**config.mk**
```make
export PLATFORM = ihp-sg13g2
export DESIGN_NAME = mshr_replay_sched
export DESIGN_NICKNAME = d
export VERILOG_FILES = /design/src/rtl/mem_pkg.sv /design/src/rtl/rr_pick.sv /design/src/rtl/mshr_replay_sched.sv
export SDC_FILE = /design/constraint.sdc
export NUM_CORES = 1
export LEC_CHECK = 0
export ABC_AREA = 1
export BUFFER_PORTS_ARGS = -buffer_cell sg13g2_buf_4
export CELL_PAD_IN_SITES_DETAIL_PLACEMENT = 1
export CELL_PAD_IN_SITES_GLOBAL_PLACEMENT = 1
export CORE_MARGIN = 25
export CORE_UTILIZATION = 40
export CTS_CLUSTER_DIAMETER = 30
export DETAILED_ROUTE_END_ITERATION = 10
export GPL_ROUTABILITY_DRIVEN = 0
export HOLD_SLACK_MARGIN = 0.12
export PLACE_DENSITY_LB_ADDON = 0.1
export SETUP_SLACK_MARGIN = 0.15
export SKIP_LAST_GASP = 1
export SLEW_MARGIN = 20
export SYNTH_ARGS = -nofsm -noshare
export SYNTH_HDL_FRONTEND = slang
export SYNTH_SLANG_ARGS = --single-unit
export TNS_END_PERCENT = 20
```
**constraint.sdc**
```tcl
create_clock -name clk -period 4.19 [get_ports clk]
set_clock_uncertainty 0.1 [all_clocks]
set_input_delay 0.2095 -clock clk [delete_from_list [all_inputs] [get_ports clk]]
set_output_delay 0.2095 -clock clk [all_outputs]
set_load 0.01 [all_outputs]
```
**src/rtl/mem_pkg.sv**
```systemverilog
// Shared memory-subsystem definitions used by the MSHR FIFO, the memory
// pipeline and the replay scheduler.
//   WARP_W / SCB_W / ADDR_W : field widths of an MSHR retire record
//   replay_state_e          : replay scheduler FSM state encoding
package mem_pkg;

  localparam int unsigned WARP_W = 3;
  localparam int unsigned SCB_W  = 2;
  localparam int unsigned ADDR_W = 27;

  typedef enum logic {
    IDLE  = 1'b0,
    OFFER = 1'b1
  } replay_state_e;

endpackage

```
**src/rtl/rr_pick.sv**
```systemverilog
// Combinational round-robin first-set-bit finder.
//   i_req   : request mask, one bit per warp
//   i_start : scan start index; scan wraps NUM_WARPS-1 -> 0
//   o_grant : first requesting index at or after i_start
//   o_any   : at least one request bit set
module rr_pick
  import mem_pkg::*;
#(
  parameter int unsigned NUM_WARPS = 8,
  parameter int unsigned WARP_W    = mem_pkg::WARP_W
) (
  input  logic [NUM_WARPS-1:0] i_req,
  input  logic [WARP_W-1:0]    i_start,
  output logic [WARP_W-1:0]    o_grant,
  output logic                 o_any
);

  int unsigned w_idx;

  // Cyclic scan from i_start; the first hit is kept.
  always_comb begin
    o_grant = '0;
    o_any   = 1'b0;
    w_idx   = 0;
    for (int unsigned k = 0; k < NUM_WARPS; k++) begin
      w_idx = (32'(i_start) + k) % NUM_WARPS;
      if (!o_any && i_req[WARP_W'(w_idx)]) begin
        o_grant = WARP_W'(w_idx);
        o_any   = 1'b1;
      end
    end
  end

endmodule

```
**src/rtl/mshr_replay_sched.sv**
```systemverilog
// Replay scheduler between the MSHR negative-feedback port and the memory
// pipeline issue port. Each MSHR retire parks in a per-warp replay slot
// (warp marked stalled); slots are offered one at a time, round-robin,
// over a valid/ready handshake. New grants are blocked while the MSHR is
// near full.
//   clk, resetb        : clock, synchronous active-low reset
//   fb_*               : MSHR retire record (valid, scbID, warpID, addr)
//   mshr_throttle      : MSHR almost-full, blocks new grants in IDLE
//   replay_valid/ready : handshake to the memory pipeline
//   replay_*           : offered payload, stable while replay_valid
//   pending_mask       : per-warp slot occupied (warp stall)
//   overflow           : sticky, a retire hit an occupied slot and was lost
module mshr_replay_sched
  import mem_pkg::*;
#(
  parameter int unsigned NUM_WARPS = 8,
  parameter int unsigned WARP_W    = mem_pkg::WARP_W,
  parameter int unsigned SCB_W     = mem_pkg::SCB_W,
  parameter int unsigned ADDR_W    = mem_pkg::ADDR_W
) (
  input  logic                 clk,
  input  logic                 resetb,
  input  logic                 fb_valid,
  input  logic [SCB_W-1:0]     fb_scbID,
  input  logic [WARP_W-1:0]    fb_warpID,
  input  logic [ADDR_W-1:0]    fb_addr,
  input  logic                 mshr_throttle,
  output logic                 replay_valid,
  input  logic                 replay_ready,
  output logic [SCB_W-1:0]     replay_scbID,
  output logic [WARP_W-1:0]    replay_warpID,
  output logic [ADDR_W-1:0]    replay_addr,
  output logic [NUM_WARPS-1:0] pending_mask,
  output logic                 overflow
);

  replay_state_e        r_state;
  logic [WARP_W-1:0]    r_rr_ptr;
  logic [NUM_WARPS-1:0] r_pending;
  logic [SCB_W-1:0]     r_scb  [NUM_WARPS];
  logic [ADDR_W-1:0]    r_addr [NUM_WARPS];

  logic [WARP_W-1:0]    w_pick;
  logic                 w_any;
  logic                 w_accept;
  logic                 w_fb_drop;
  logic                 w_fb_load;

  rr_pick #(
    .NUM_WARPS (NUM_WARPS),
    .WARP_W    (WARP_W)
  ) u_rr_pick (
    .i_req   (r_pending),
    .i_start (r_rr_ptr),
    .o_grant (w_pick),
    .o_any   (w_any)
  );

  // replay_warpID doubles as the latched grant while in OFFER.
  assign w_accept  = (r_state == OFFER) && replay_ready;
  // An occupied slot only accepts a new retire in the cycle it is being drained.
  assign w_fb_drop = fb_valid && r_pending[fb_warpID] &&
                     !(w_accept && (fb_warpID == replay_warpID));
  assign w_fb_load = fb_valid && !w_fb_drop;

  assign pending_mask = r_pending;

  // Slot payload storage; contents are don't-care while the pending bit is 0.
  always_ff @(posedge clk) begin
    if (w_fb_load) begin
      r_scb[fb_warpID]  <= fb_scbID;
      r_addr[fb_warpID] <= fb_addr;
    end
  end

  // Grant/offer FSM, pending bits and sticky overflow.
  always_ff @(posedge clk) begin
    if (!resetb) begin
      r_state      <= IDLE;
      r_rr_ptr     <= '0;
      r_pending    <= '0;
      replay_valid <= 1'b0;
      overflow     <= 1'b0;
    end else begin
      case (r_state)
        IDLE: begin
          if (w_any && !mshr_throttle) begin
            replay_valid  <= 1'b1;
            replay_warpID <= w_pick;
            replay_scbID  <= r_scb[w_pick];
            replay_addr   <= r_addr[w_pick];
            r_state       <= OFFER;
          end
        end
        OFFER: begin
          if (replay_ready) begin
            r_pending[replay_warpID] <= 1'b0;
            r_rr_ptr <= (replay_warpID == WARP_W'(NUM_WARPS - 1)) ?
                        '0 : replay_warpID + WARP_W'(1);
            replay_valid <= 1'b0;
            r_state      <= IDLE;
          end
        end
        default: r_state <= IDLE;
      endcase
      // Placed after the clear so a same-slot load in the accept cycle wins.
      if (w_fb_load) begin
        r_pending[fb_warpID] <= 1'b1;
      end
      if (w_fb_drop) begin
        overflow <= 1'b1;
      end
    end
  end

endmodule

```
; After elaboration in Yosys (flattened, before gate mapping)
; Memory sizes are Yosys's and may differ from the RTL's. A register that Yosys moved wholly into a read port is not among the register bits.
; Index checks and enable logic that the tools add are counted.
[word_totals]
in_bits = 37
word_cells = 115
mem_count = 2
regBits = 17
out_inout_bits = 42
ram_bits = 232
[memory_table]
columns = name, words, word_bits, rd, rd_clocked_by_memory_dff, write_ports, line_no
row1 = r_addr, 8, 27, 1, 1, 1, mshr_replay_sched.sv:41  ; logic [ADDR_W-1:0] r_addr [NUM_WARPS];
row2 = r_scb, 8, 2, 1, 1, 1, mshr_replay_sched.sv:40  ; logic [SCB_W-1:0] r_scb [NUM_WARPS];
[op_classes]
reduce_logical = 28
n_addsub = 8
n_eq_ne = 4
n_lt_le_gt_ge = 12
bitwise = 4
mux = 51
[ops]
columns = op, n
row1 = 3-bit by 4-bit < comparator with 1-bit output (second input constant), 10
row2 = 8-bit 2-to-1 mux, 4
row3 = 1-bit binary-select mux with 3-bit select, 9
row4 = 3-bit 2-to-1 mux, 9
row5 = 1-bit 2-to-1 mux, 25
row6 = 1-bit logical AND, 15
row7 = 3-bit adder (second input constant), 4
row8 = 1-bit zero test, 10
row9 = 8-bit bitwise AND, 1
row10 = 8-bit inverter, 1
row11 = 8-bit OR, 1
row12 = 3-bit by 1-bit adder with 3-bit output (second input constant), 2
row13 = 3-bit by 2-bit adder with 3-bit output (second input constant), 2
row14 = 1-bit demux with 3-bit select, 2
row15 = 3-bit by 1-bit >= comparator with 1-bit output (second input constant), 2
row16 = 2-bit != test (second input constant), 2
row17 = 1-bit one-hot mux with 2 select lines, 2
row18 = 2-bit AND reduction, 2
row19 = 3-bit == test, 1
row20 = 3-bit == test (second input constant), 1
row21 = 3-bit AND reduction, 1
row22 = 1-bit inverter, 1

; Depth between registers and ports, before layout
; Gate-level depths: netlist of run 1.
[depth]
ltp_word = 27
mapped_depth = 24
depth_no_buf = 21

; By module
; Synthesis of run 1 repeated with hierarchy kept, for this count alone.
[unflattened]
hier_cells = 1781
area_unflattened_um2 = 27739.3
[modules_own_cells]
columns = mod, instances, seq_area_each_um2, area_per_inst_um2, cells_each
row1 = mshr_replay_sched, 1, 13618.9, 26652.5, 1652
row2 = rr_pick, 1, 0.0, 1086.8, 129

; Worst setup path before layout of run 1
; Ideal clock, no wire load.
[synth_timing]
kind = register to register
start = reg r_rr_ptr[1]
end = reg replay_addr[10] (read register of r_addr)
path_stages_with_launch = 20
required_ps = 3972
setup_ps = 118
setup_slack_ps = 2286
arrival_time_ps = 1686
cell_sequence = dfrbpq_1 > buf_8 > nor2_1 > nor2_2 > nand2_2 > nand3_1 > nand2_2 > nor2_2 > nand3_1 > nor3_2 > nand3_1 > nand3_1 > buf_2 > nand2_2 > buf_8 > buf_8 > nand3_1 > nor2b_1 > nor2_2 > nor2_2
[synth_between]
elab_chain_cells = 26
elab_cells_between_ends = 55
cone_classes = add/sub (7) / mux (32) / reduce/logical (16)
[synth_lines]
columns = item, line_no
row1 = from (decl), mshr_replay_sched.sv:38  ; logic [WARP_W-1:0] r_rr_ptr;
row2 = from (signal assigned), mshr_replay_sched.sv:98  ; r_rr_ptr <= (replay_warpID == WARP_W'(NUM_WARPS - 1)) ?
row3 = branches (longest 26 deep; another with 3-bit by 1-bit adder with 3-bit output), -
row4 = to (decl), mshr_replay_sched.sv:32  ; output logic [ADDR_W-1:0] replay_addr,
; Parallel ways; which one is timed is not known. The select of a mux whose other input is x is not followed.
; A chain may end at the register's enable or synchronous reset.

; Worst setup path in the final report of run 1
[layout_timing]
start = reg r_rr_ptr[0]
end = reg replay_addr[7] (read register of r_addr)
; The elaborated chain is that of the path after synthesis.

==> flow_summary.ini, run 1 <==
[status]
outcome = finished, violations left
failed_checks = fanout limit

[sta]
achievable-frequency_mhz = 322
setup_tns_ps = 0
final.min_clock_period_ps = 3100
rsz0062_at_grt = false
tightestPinTransition_ps = 451
timing.final.setup_violations = 0
relative_slew_margins_pct = 82.0
final_max_slew_viol_count = 0
layout_worst_path_cycle_share_pct = 74.1
report.final.hold_viol_count = 0
pins_over_their_fanout_limit = 1

[drt]
drt_pre_antenna_iters = 4
via_count = 12300
detail_route.iter0.violations = 485
drt-wirelength-per-cell_um = 25.3
totalWireLength_um = 58200
via_per_inst = 5.33
drcViolationCount = 0
drtAntennaViolNets = 0

[critical_path]
setup.worst_path.start = r_rr_ptr[0]$_SDFFE_PN0P_
worst_ep_required_time_ps = 4380
endpoint_kind = register
worst-endpoint-arrival_ps = 3300
worst-setup-path-type = register to register
crit_path_end = replay_addr[7]$_DFFE_PP_
r2r_slack_ps = 1090
setup.worst_path.start_class = register
crit-reg2reg-capture = replay_addr[7]$_DFFE_PP_
r2r-start = r_rr_ptr[0]$_SDFFE_PN0P_
r2r.worst_path.cells = 19
max_fo_critical_path = 8

[place]
final_hpwl_from_detailed_placement_um = 42700
port_buffers = 78
detailed_place.area_sq_mm = 0.0285
place.detailed.instances = 2083

[synthesis]
netlist.area_leader.share_pct = 53.5
yosysWarnings = 1
syn_area_per_cell_sq_um = 15.0
synthTopCellsByCount = nand2_1 (479), o21ai_1 (301), dfrbpq_1 (278)
netlist_area_sq_mm = 0.0255
synth_top_area_cell = dfrbpq_1
yosysMostFrequentCell = nand2_1
syn_inst = 1700
netlist_top_cells_area = dfrbpq_1 (53%), nand2_1 (14%), o21ai_1 (11%)
synthFlopType = dfrbpq_1
netlist-cell-type-count = 33
ys_ff_latch = 278
ys_seq_area_share_pct = 53.5

[clock_tree]
cts_made_buffers = 113
clk-insertion-delay-late_ps = 410
clk_path_buf_depth = 3
postCtsSetupRepairBufs = 0
clock_slew_at_reported_path_ffs_ps = 20
cts_sinks = 278
clock_h_tree_levels = 4
cts-root-buf = buf_8
tritoncts = built

[die]
core-area_sq_mm = 0.0627
floorplan.initialDensity_pct = 40.6
die_width_um = 302
placement_rows = 66
die_y_um = 302
num_tap_cells = 0
io_pins = 79
dieArea_sq_mm = 0.0914

[pwr]
power.density_mw_per_mm2 = 399
irDropWorstVdd_mv = 24.0
total_leakage_power_nw = 1800
power.total_mw = 13.9

[final_layout]
antenna_cells = 0
final-instance-count-excl-fill = 2303
postLayoutCellArea_sq_mm = 0.0348
num-nets-final = 2275
syn2layout_area_growth_pct = 36.7
share_of_post_route_cells_with_drive_strength_above_1_pct = 11.6

[global_routing]
initial_antenna_violation_count = 0
grt_first_pass_wirelength_um = 91300
grt_max_degree = 17
grt_usage_pct = 8.52
globalRoute.totalOverflow = 0
first_global_vias = 13300

[hold_path]
worst_hold_check_path_type = input port to register

[run]
maxCapViolations = 0
[cell type report]
type / instances / area [sq um]
fillers: 4157 / 27900
flip-flops and latches: 278 / 13600
multi-input cells: 1203 / 10100
clock buffers: 122 / 5320
repair buffers: 266 / 2860
tie cells: 278 / 2020
inverters: 98 / 543
clock inverters: 58 / 376
[flip-flops by register name, summed over array words and instances, names as in the netlist]
signal,flops
r_state,1
r_scb,16
replay_valid,1
replay_warpID,3
replay_scbID,2
pending_mask,8
r_addr,216
overflow,1
replay_addr,27
r_rr_ptr,3
[cells by family (layout without fill, tap and decap cells)]
group,after synthesis,in the layout,synth area share (%)
AOI/OAI and AO/OA,364,364,13.0
other,1,278,0.0285
buffers and inverters,218,544,6.92
muxes,1,1,0.0712
and+or+nand+nor,830,830,26.1
DFF,278,278,53.5
xor gates and xnor gates,8,8,0.456
[routing by layer]
layer	global-route usage, %	routed length [um]	up-vias
Metal3	13.9	25900	90
Metal5	0	0	-
Metal2	20.9	31800	5595
Metal4	0	480	0
Metal1	-	-	6596
[per-stage QoR]
step | utilization [%] | hold slack, ps | setup WS, ps
final | 55.5 | 158 | 1090
after detailed placement | 45.4 | 179 | 1070
after CTS | 55.5 | 131 | 1050
after floorplan | - | 166 | 2290
after global placement | 45.4 | 175 | 1170
after global routing | 55.5 | 148 | 760
[where the power goes]
| group | total (mW) | switching (mW) | internal [mW] |
|---|---|---|---|
| Clock | 5.47 | 1.38 | 4.09 |
| Sequential | 4.61 | 0.221 | 4.39 |
| Combinational | 3.81 | 2.40 | 1.41 |
[worst max-delay path, stage by stage (launching register included)]
cell and delay (ps):
dfrbpq_1 240, buf_1 220, nor2_1 120, nor2_2 180, nand2_2 90, nand3_1 70, nand2_2 70, nor2_2 90
nand2_1 90, nand2b_1 270, nand2_1 250, buf_1 190, buf_1 170, buf_1 150, buf_1 200, mux2_1 210
o21ai_1 110, nor2_1 60, nor2b_2 50, nand2_1 50
[how the worst min path moves through the flow]
stage | cells after the start | startpoint | slack [ps] | to
floorplan | 2 | r_addr[1][1]$_DFFE_PP_ | 170 | r_addr[1][1]$_DFFE_PP_
global placement | 2 | r_addr[7][18]$_DFFE_PP_ | 170 | r_addr[7][18]$_DFFE_PP_
detailed placement | 2 | r_addr[1][0]$_DFFE_PP_ | 180 | r_addr[1][0]$_DFFE_PP_
CTS | 4 | fb_warpID[2] | 130 | r_addr[3][25]$_DFFE_PP_
global route | 4 | fb_warpID[2] | 150 | r_addr[3][25]$_DFFE_PP_
finish | 4 | fb_warpID[2] | 160 | pending_mask[2]$_SDFF_PN0_
[cell usage in the layout (no fill, tap or decap), drive strengths merged]
master,count
nor2,98
tiehi,278
nor3,15
a22oi,5
nand4,1
nand3b,8
nand2b,45
nand2,485
nor2b,70
xor2,3
and3,3
o21ai,301
nor4,1
or2,1
dlygate4sd3,40
a21oi,58
inv,156
nand3,102
mux2,1
and2,1
dfrbpq,278
buf,348
xnor2,5
[what timing repair did]
item / 4_1_cts / 5_1_grt
hold buffers: 40 / 0
hold endpoints to repair: 243 / 0
gates resized for setup: 0 / 0
endpoints found under the setup margin: 0 / 0
No activity file was read; power rests on OpenSTA's default activity.
==> inputs of run 2 (changes only) <==
- clock period: 4.19 -> 3.25 ns (I/O delays scaled with it)
==> run 2 against run 1 <==
Critical path depth increased by 1. Sequential share of layout area is 0.088 points lower. Via count rose by 0.28%. Combinational power grew 30%. Clock power increased by 29%. Largest cell class unchanged. Register-to-register slack worse by 640 ps. Global-route usage is essentially flat. The run still ends with fanout limit unresolved. Final area is 0.22% higher. Total power grew 29%. Non-clock buffer count is 6 higher. Count of clock-buffer cells in the layout is 1 higher. Die area stayed put.
==> flow_summary.ini, run 2 (synthesis gave the netlist of run 1 again) <==
[status]
failed_checks = fanout limit
outcome = finished, violations left

[final_layout]
multi_input_area_sq_mm = 0.0101
largest_register_ffs = 216
share_of_post_route_cells_with_drive_strength_above_1_pct = 11.5
layout.area.seq_sq_mm = 0.0136
antenna_cells = 0
max_flop_register = r_addr
final_cell_mix = nand2_1 (479), o21ai_1 (301), dfrbpq_1 (278), tiehi (278), buf_1 (149)
reg.largest.list = r_addr (216), replay_addr (27), r_scb (16)
syn2layout_area_growth_pct = 37.0
num-nets-final = 2281
utilization_pct = 55.6
layout.cells.most_common = nand2_1
nFillCells = 4148

[clock_tree]
cts_made_buffers = 113
clk-insertion-delay-late_ps = 410
cts-root-buf = buf_8
postCtsSetupRepairBufs = 0
clock_h_tree_levels = 4
clk_path_buf_depth = 3
cts_sinks = 278
tritoncts = built
clock_slew_at_reported_path_ffs_ps = 20

[drt]
detail_route.iter0.violations = 563
via_count = 12300
drcViolationCount = 0
totalWireLength_um = 58300
via_per_inst = 5.32
drt_pre_antenna_iters = 4
drt-wirelength-per-cell_um = 25.2
drtAntennaViolNets = 0

[critical_path]
max_fo_critical_path = 8
setup.worst_path.start_class = register
r2r_slack_ps = 440
worst_ep_required_time_ps = 3430
worst-setup-path-type = register to register
worst-endpoint-arrival_ps = 2990
endpoint_kind = register

[die]
num_tap_cells = 0
die_width_um = 302
die_y_um = 302
dieArea_sq_mm = 0.0914
io_pins = 79
floorplan.initialDensity_pct = 40.6
placement_rows = 66
core-area_sq_mm = 0.0627

[pwr]
power.density_mw_per_mm2 = 515
total_leakage_power_nw = 1800
irDropWorstVdd_mv = 8.12
power.total_mw = 18.0

[global_routing]
initial_antenna_violation_count = 0
grt_first_pass_wirelength_um = 91300
first_global_vias = 13300
grt_max_degree = 17
use_metal2_pct = 20.8
grt_util_metal4_pct = 0.00472
metal3_usage_pct = 14.0
grt_most_used_layer = Metal2
globalRoute.totalOverflow = 0
grt_usage_pct = 8.51

[sta]
final.min_clock_period_ps = 2810
final_max_slew_viol_count = 0
setup_tns_ps = 0
rsz0062_at_grt = false
tightestPinTransition_ps = 452
achievable-frequency_mhz = 356
timing.final.setup_violations = 0
layout_worst_path_cycle_share_pct = 86.4
postLayoutSetupSlackWorst_ps = 442
pins_over_their_fanout_limit = 1
relative_slew_margins_pct = 82.0
report.final.hold_viol_count = 0

[place]
port_buffers = 78
detailedPlace.worstSlack_ps = 392
final_hpwl_from_detailed_placement_um = 42600

[run]
maxCapViolations = 0

[hold_path]
worst_hold_check_path_type = register to register
run 2: layer usage:
layer / wire (um) / share of wire, % / up-vias
Metal5: 6 / 0.010 / -
Metal3: 25900 / 44 / 106
Metal1: - / - / 6613
Metal4: 719 / 1.2 / 2
Metal2: 31700 / 54 / 5595
run 2: power breakdown:
group / total (mW) / switching, mW / internal (mW)
clock: 7.06 / 1.77 / 5.29
combinational: 4.95 / 3.12 / 1.83
sequential: 5.94 / 0.286 / 5.66
run 2: cell type report:
class	count	area share [%]
flip-flops and latches	278	39.0
multi-input cells	1203	28.9
clock buffers	123	15.3
repair buffers	272	8.32
tie cells	278	5.78
inverters	98	1.55
clock inverters	61	1.09
run 2: worst max-delay path, cell delays in order, from the launching register on:
cell	delay (ps)
dfrbpq_1	280
buf_1	200
nand2_1	80
nand2_1	60
nand2_1	80
nand3_1	90
nand2_2	70
nor2_2	90
nand2_1	100
nand2b_2	200
nand2_1	160
buf_1	210
buf_1	210
buf_1	190
buf_1	160
nand2_1	70
o21ai_1	60
o21ai_1	120
nor2b_2	70
nor2_2	40
nor2_1	50
run 2: final timing paths:
kind / from / endpoint / depth (start not counted)
worst max register to register: r_rr_ptr[0]$_SDFFE_PN0P_ / replay_addr[26]$_DFFE_PP_ / 20
worst min-delay path: r_addr[7][4]$_DFFE_PP_ / r_addr[7][4]$_DFFE_PP_ / 2
worst min register to register: r_addr[7][4]$_DFFE_PP_ / r_addr[7][4]$_DFFE_PP_ / 2
worst max-delay path: r_rr_ptr[0]$_SDFFE_PN0P_ / replay_addr[26]$_DFFE_PP_ / 20
run 2: metrics by stage:
| step | area [sq um] | hold WS, ps | cells |
|---|---|---|---|
| final | 34900 | 184 | 2313 |
| after global routing | 34900 | 185 | 2313 |
| after CTS | 34900 | 167 | 2313 |
| after detailed placement | 28500 | 179 | 2090 |
| after global placement | 28500 | 175 | 2090 |
| after floorplan | 27500 | 150 | 1977 |
run 2: timing repair:
| action | 4_1_cts | 5_1_grt |
|---|---|---|
| endpoints found under the hold margin | 246 | 0 |
| gates resized for setup | 0 | 1 |
| hold buffers | 39 | 0 |
| setup endpoints to repair | 0 | 5 |
==> inputs of run 3 (changes only) <==
- clock period: 3.25 -> 2.89 ns (I/O delays scaled with it)
==> run 3 against run 2 <==
Core utilization grew 0.54 points. Highest routed layer is now Metal4. Final area grew 0.97%. Register-to-register slack lost 70 ps. Flip-flop and latch count is the same. Sequential share of layout area shrank 0.38 points. Global-route usage grew 0.26 points. Count of clock-buffer cells in the layout grew 5. Critical endpoint is now replay_addr[3]$_DFFE_PP_. The run still ends with fanout limit unresolved. Critical path depth shrank 2.
==> flow_summary.ini, run 3 (synthesis gave the netlist of run 1 again) <==
[drt]
totalWireLength_um = 60300
metal4RoutedLength_um = 637
detail_route.iter0.violations = 539
via_count = 12400
drt_pre_antenna_iters = 5
drcViolationCount = 0
drtAntennaViolNets = 0
top_layer = Metal4
metal3RoutedLength_um = 26600
route.layer.metal2.wl_um = 33000
drt-wirelength-per-cell_um = 25.9
via_per_inst = 5.35

[clock_tree]
cts_made_buffers = 106
cts-root-buf = buf_8
tritoncts = built
clk_path_buf_depth = 3
clock_h_tree_levels = 4
clk-insertion-delay-late_ps = 420
clock_slew_at_reported_path_ffs_ps = 20
cts_sinks = 278

[critical_path]
worst_path_dominant_cell_family = simple AND/OR/NAND/NOR gates
worst_ep_required_time_ps = 3080
max_fo_critical_path = 8
endpoint_kind = register
setup.worst_path.start_class = register
timing.critical_path.slowest_cell_delay_ps = 250
crit_path_cell_trace = buf_2 -> xnor2_1 -> nand2_1 -> nand3_1 -> nand2_2 -> nor2_2 -> nand3_1 -> nor3_2 -> nand3_1 -> nand3_1 -> buf_8 -> buf_1 -> buf_1 -> nand3_1 -> nand3_1 -> nand2_1 -> nand2_1 -> nand2_1
worst-endpoint-arrival_ps = 2710
worst-setup-path-type = register to register
critical_path_buf_inv_count = 4
slowest_stage = dfrbpq_1
most_repeated_library_cell_on_the_critical_path = nand3_1

[final_layout]
final_cell_mix = nand2_1 (479), o21ai_1 (301), dfrbpq_1 (278), tiehi (278), buf_1 (147)
layout.area.seq_sq_mm = 0.0136
nFillCells = 4131
largest_register_ffs = 216
final-instance-count-excl-fill = 2328
multi_input_area_sq_mm = 0.0101
share_of_post_route_cells_with_drive_strength_above_1_pct = 12.7
layout.cells.most_common = nand2_1
syn2layout_area_growth_pct = 38.3
reg.largest.list = r_addr (216), replay_addr (27), r_scb (16)
num-nets-final = 2297
max_flop_register = r_addr
antenna_cells = 0
utilization_pct = 56.2

[place]
final_hpwl_from_detailed_placement_um = 44100
place.detailed.instances = 2107
port_buffers = 78

[die]
die_width_um = 302
core-area_sq_mm = 0.0627
placement_rows = 66
dieArea_sq_mm = 0.0914
num_tap_cells = 0
io_pins = 79
floorplan.initialDensity_pct = 40.6
die_y_um = 302

[sta]
layout_worst_path_cycle_share_pct = 87.2
timing.final.setup_violations = 0
achievable-frequency_mhz = 397
setup_tns_ps = 0
worst_hold_slack_ps = 186
rsz0062_at_grt = true
final.min_clock_period_ps = 2520
relative_slew_margins_pct = 81.5
report.final.hold_viol_count = 0
pins_over_their_fanout_limit = 1
tightestPinTransition_ps = 464
final_max_slew_viol_count = 0

[hold_path]
worst_hold_check_path_type = register to register

[pwr]
power.density_mw_per_mm2 = 586
total_leakage_power_nw = 1790
power.total_mw = 20.6
irDropWorstVdd_mv = 25.0

[global_routing]
grt_usage_pct = 8.78
initial_antenna_violation_count = 0
first_global_vias = 13200
grt_max_degree = 17
globalRoute.totalOverflow = 0
grt_first_pass_wirelength_um = 93000

[status]
outcome = finished, violations left
failed_checks = fanout limit

[run]
maxCapViolations = 0
==> run 3: power by group <==
part	total (mW)	switching (mW)	internal (mW)
combinational	5.85	3.57	2.27
sequential	6.71	0.347	6.36
clock	8.08	2.01	6.07
total	20.6	5.93	14.7
==> run 3: cell type report <==
class / count / share of cell area [%]
sequential: 278 / 38.7
multi-input combinational: 1203 / 28.6
clock buffer: 128 / 15.5
timing repair buffer: 295 / 9.07
tie: 278 / 5.73
inverter: 98 / 1.54
clock inverter: 48 / 0.901
==> run 3: per-layer routing <==
| layer | vias up | global-route usage (%) |
|---|---|---|
| Metal5 | - | 0 |
| Metal4 | 0 | 0.00472 |
| Metal3 | 113 | 14.1 |
| Metal2 | 5692 | 21.8 |
| Metal1 | 6643 | - |
==> run 3: worst paths after layout <==
path         depth (start not counted)  slack, ps                  endpoint                     start
max reg2reg                         18        370  replay_addr[3]$_DFFE_PP_  r_rr_ptr[0]$_SDFFE_PN0P_
max                                 18        370  replay_addr[3]$_DFFE_PP_  r_rr_ptr[0]$_SDFFE_PN0P_
min                                  2        190   r_addr[5][14]$_DFFE_PP_   r_addr[5][14]$_DFFE_PP_
min reg2reg                          2        190   r_addr[5][14]$_DFFE_PP_   r_addr[5][14]$_DFFE_PP_
==> run 3: worst register-to-register path, stage delays in order (launching register included) <==
cell      delay (ps)
dfrbpq_1         250
buf_2            180
xnor2_1          180
nand2_1          130
nand3_1           80
nand2_2           70
nor2_2           100
nand3_1          130
nor3_2           140
nand3_1          130
nand3_1           90
buf_8            100
buf_1            170
buf_1            210
nand3_1          110
nand3_1           60
nand2_1           60
nand2_1           40
nand2_1           60
==> run 3: per-stage QoR <==
step	cell area (sq um)	setup slack [ps]
2_1_floorplan	27500	986
3_3_place_gp	28700	375
3_5_place_dp	28700	259
4_1_cts	35200	260
5_1_grt	35200	122
6_report	35200	369
==> run 3: repair_timing <==
action                                  CTS  global route
gates resized for setup                   0             5
endpoints found under the hold margin   249             0
hold buffers                             39             0
endpoints found under the setup margin    0            27
setup buffers                             0             6
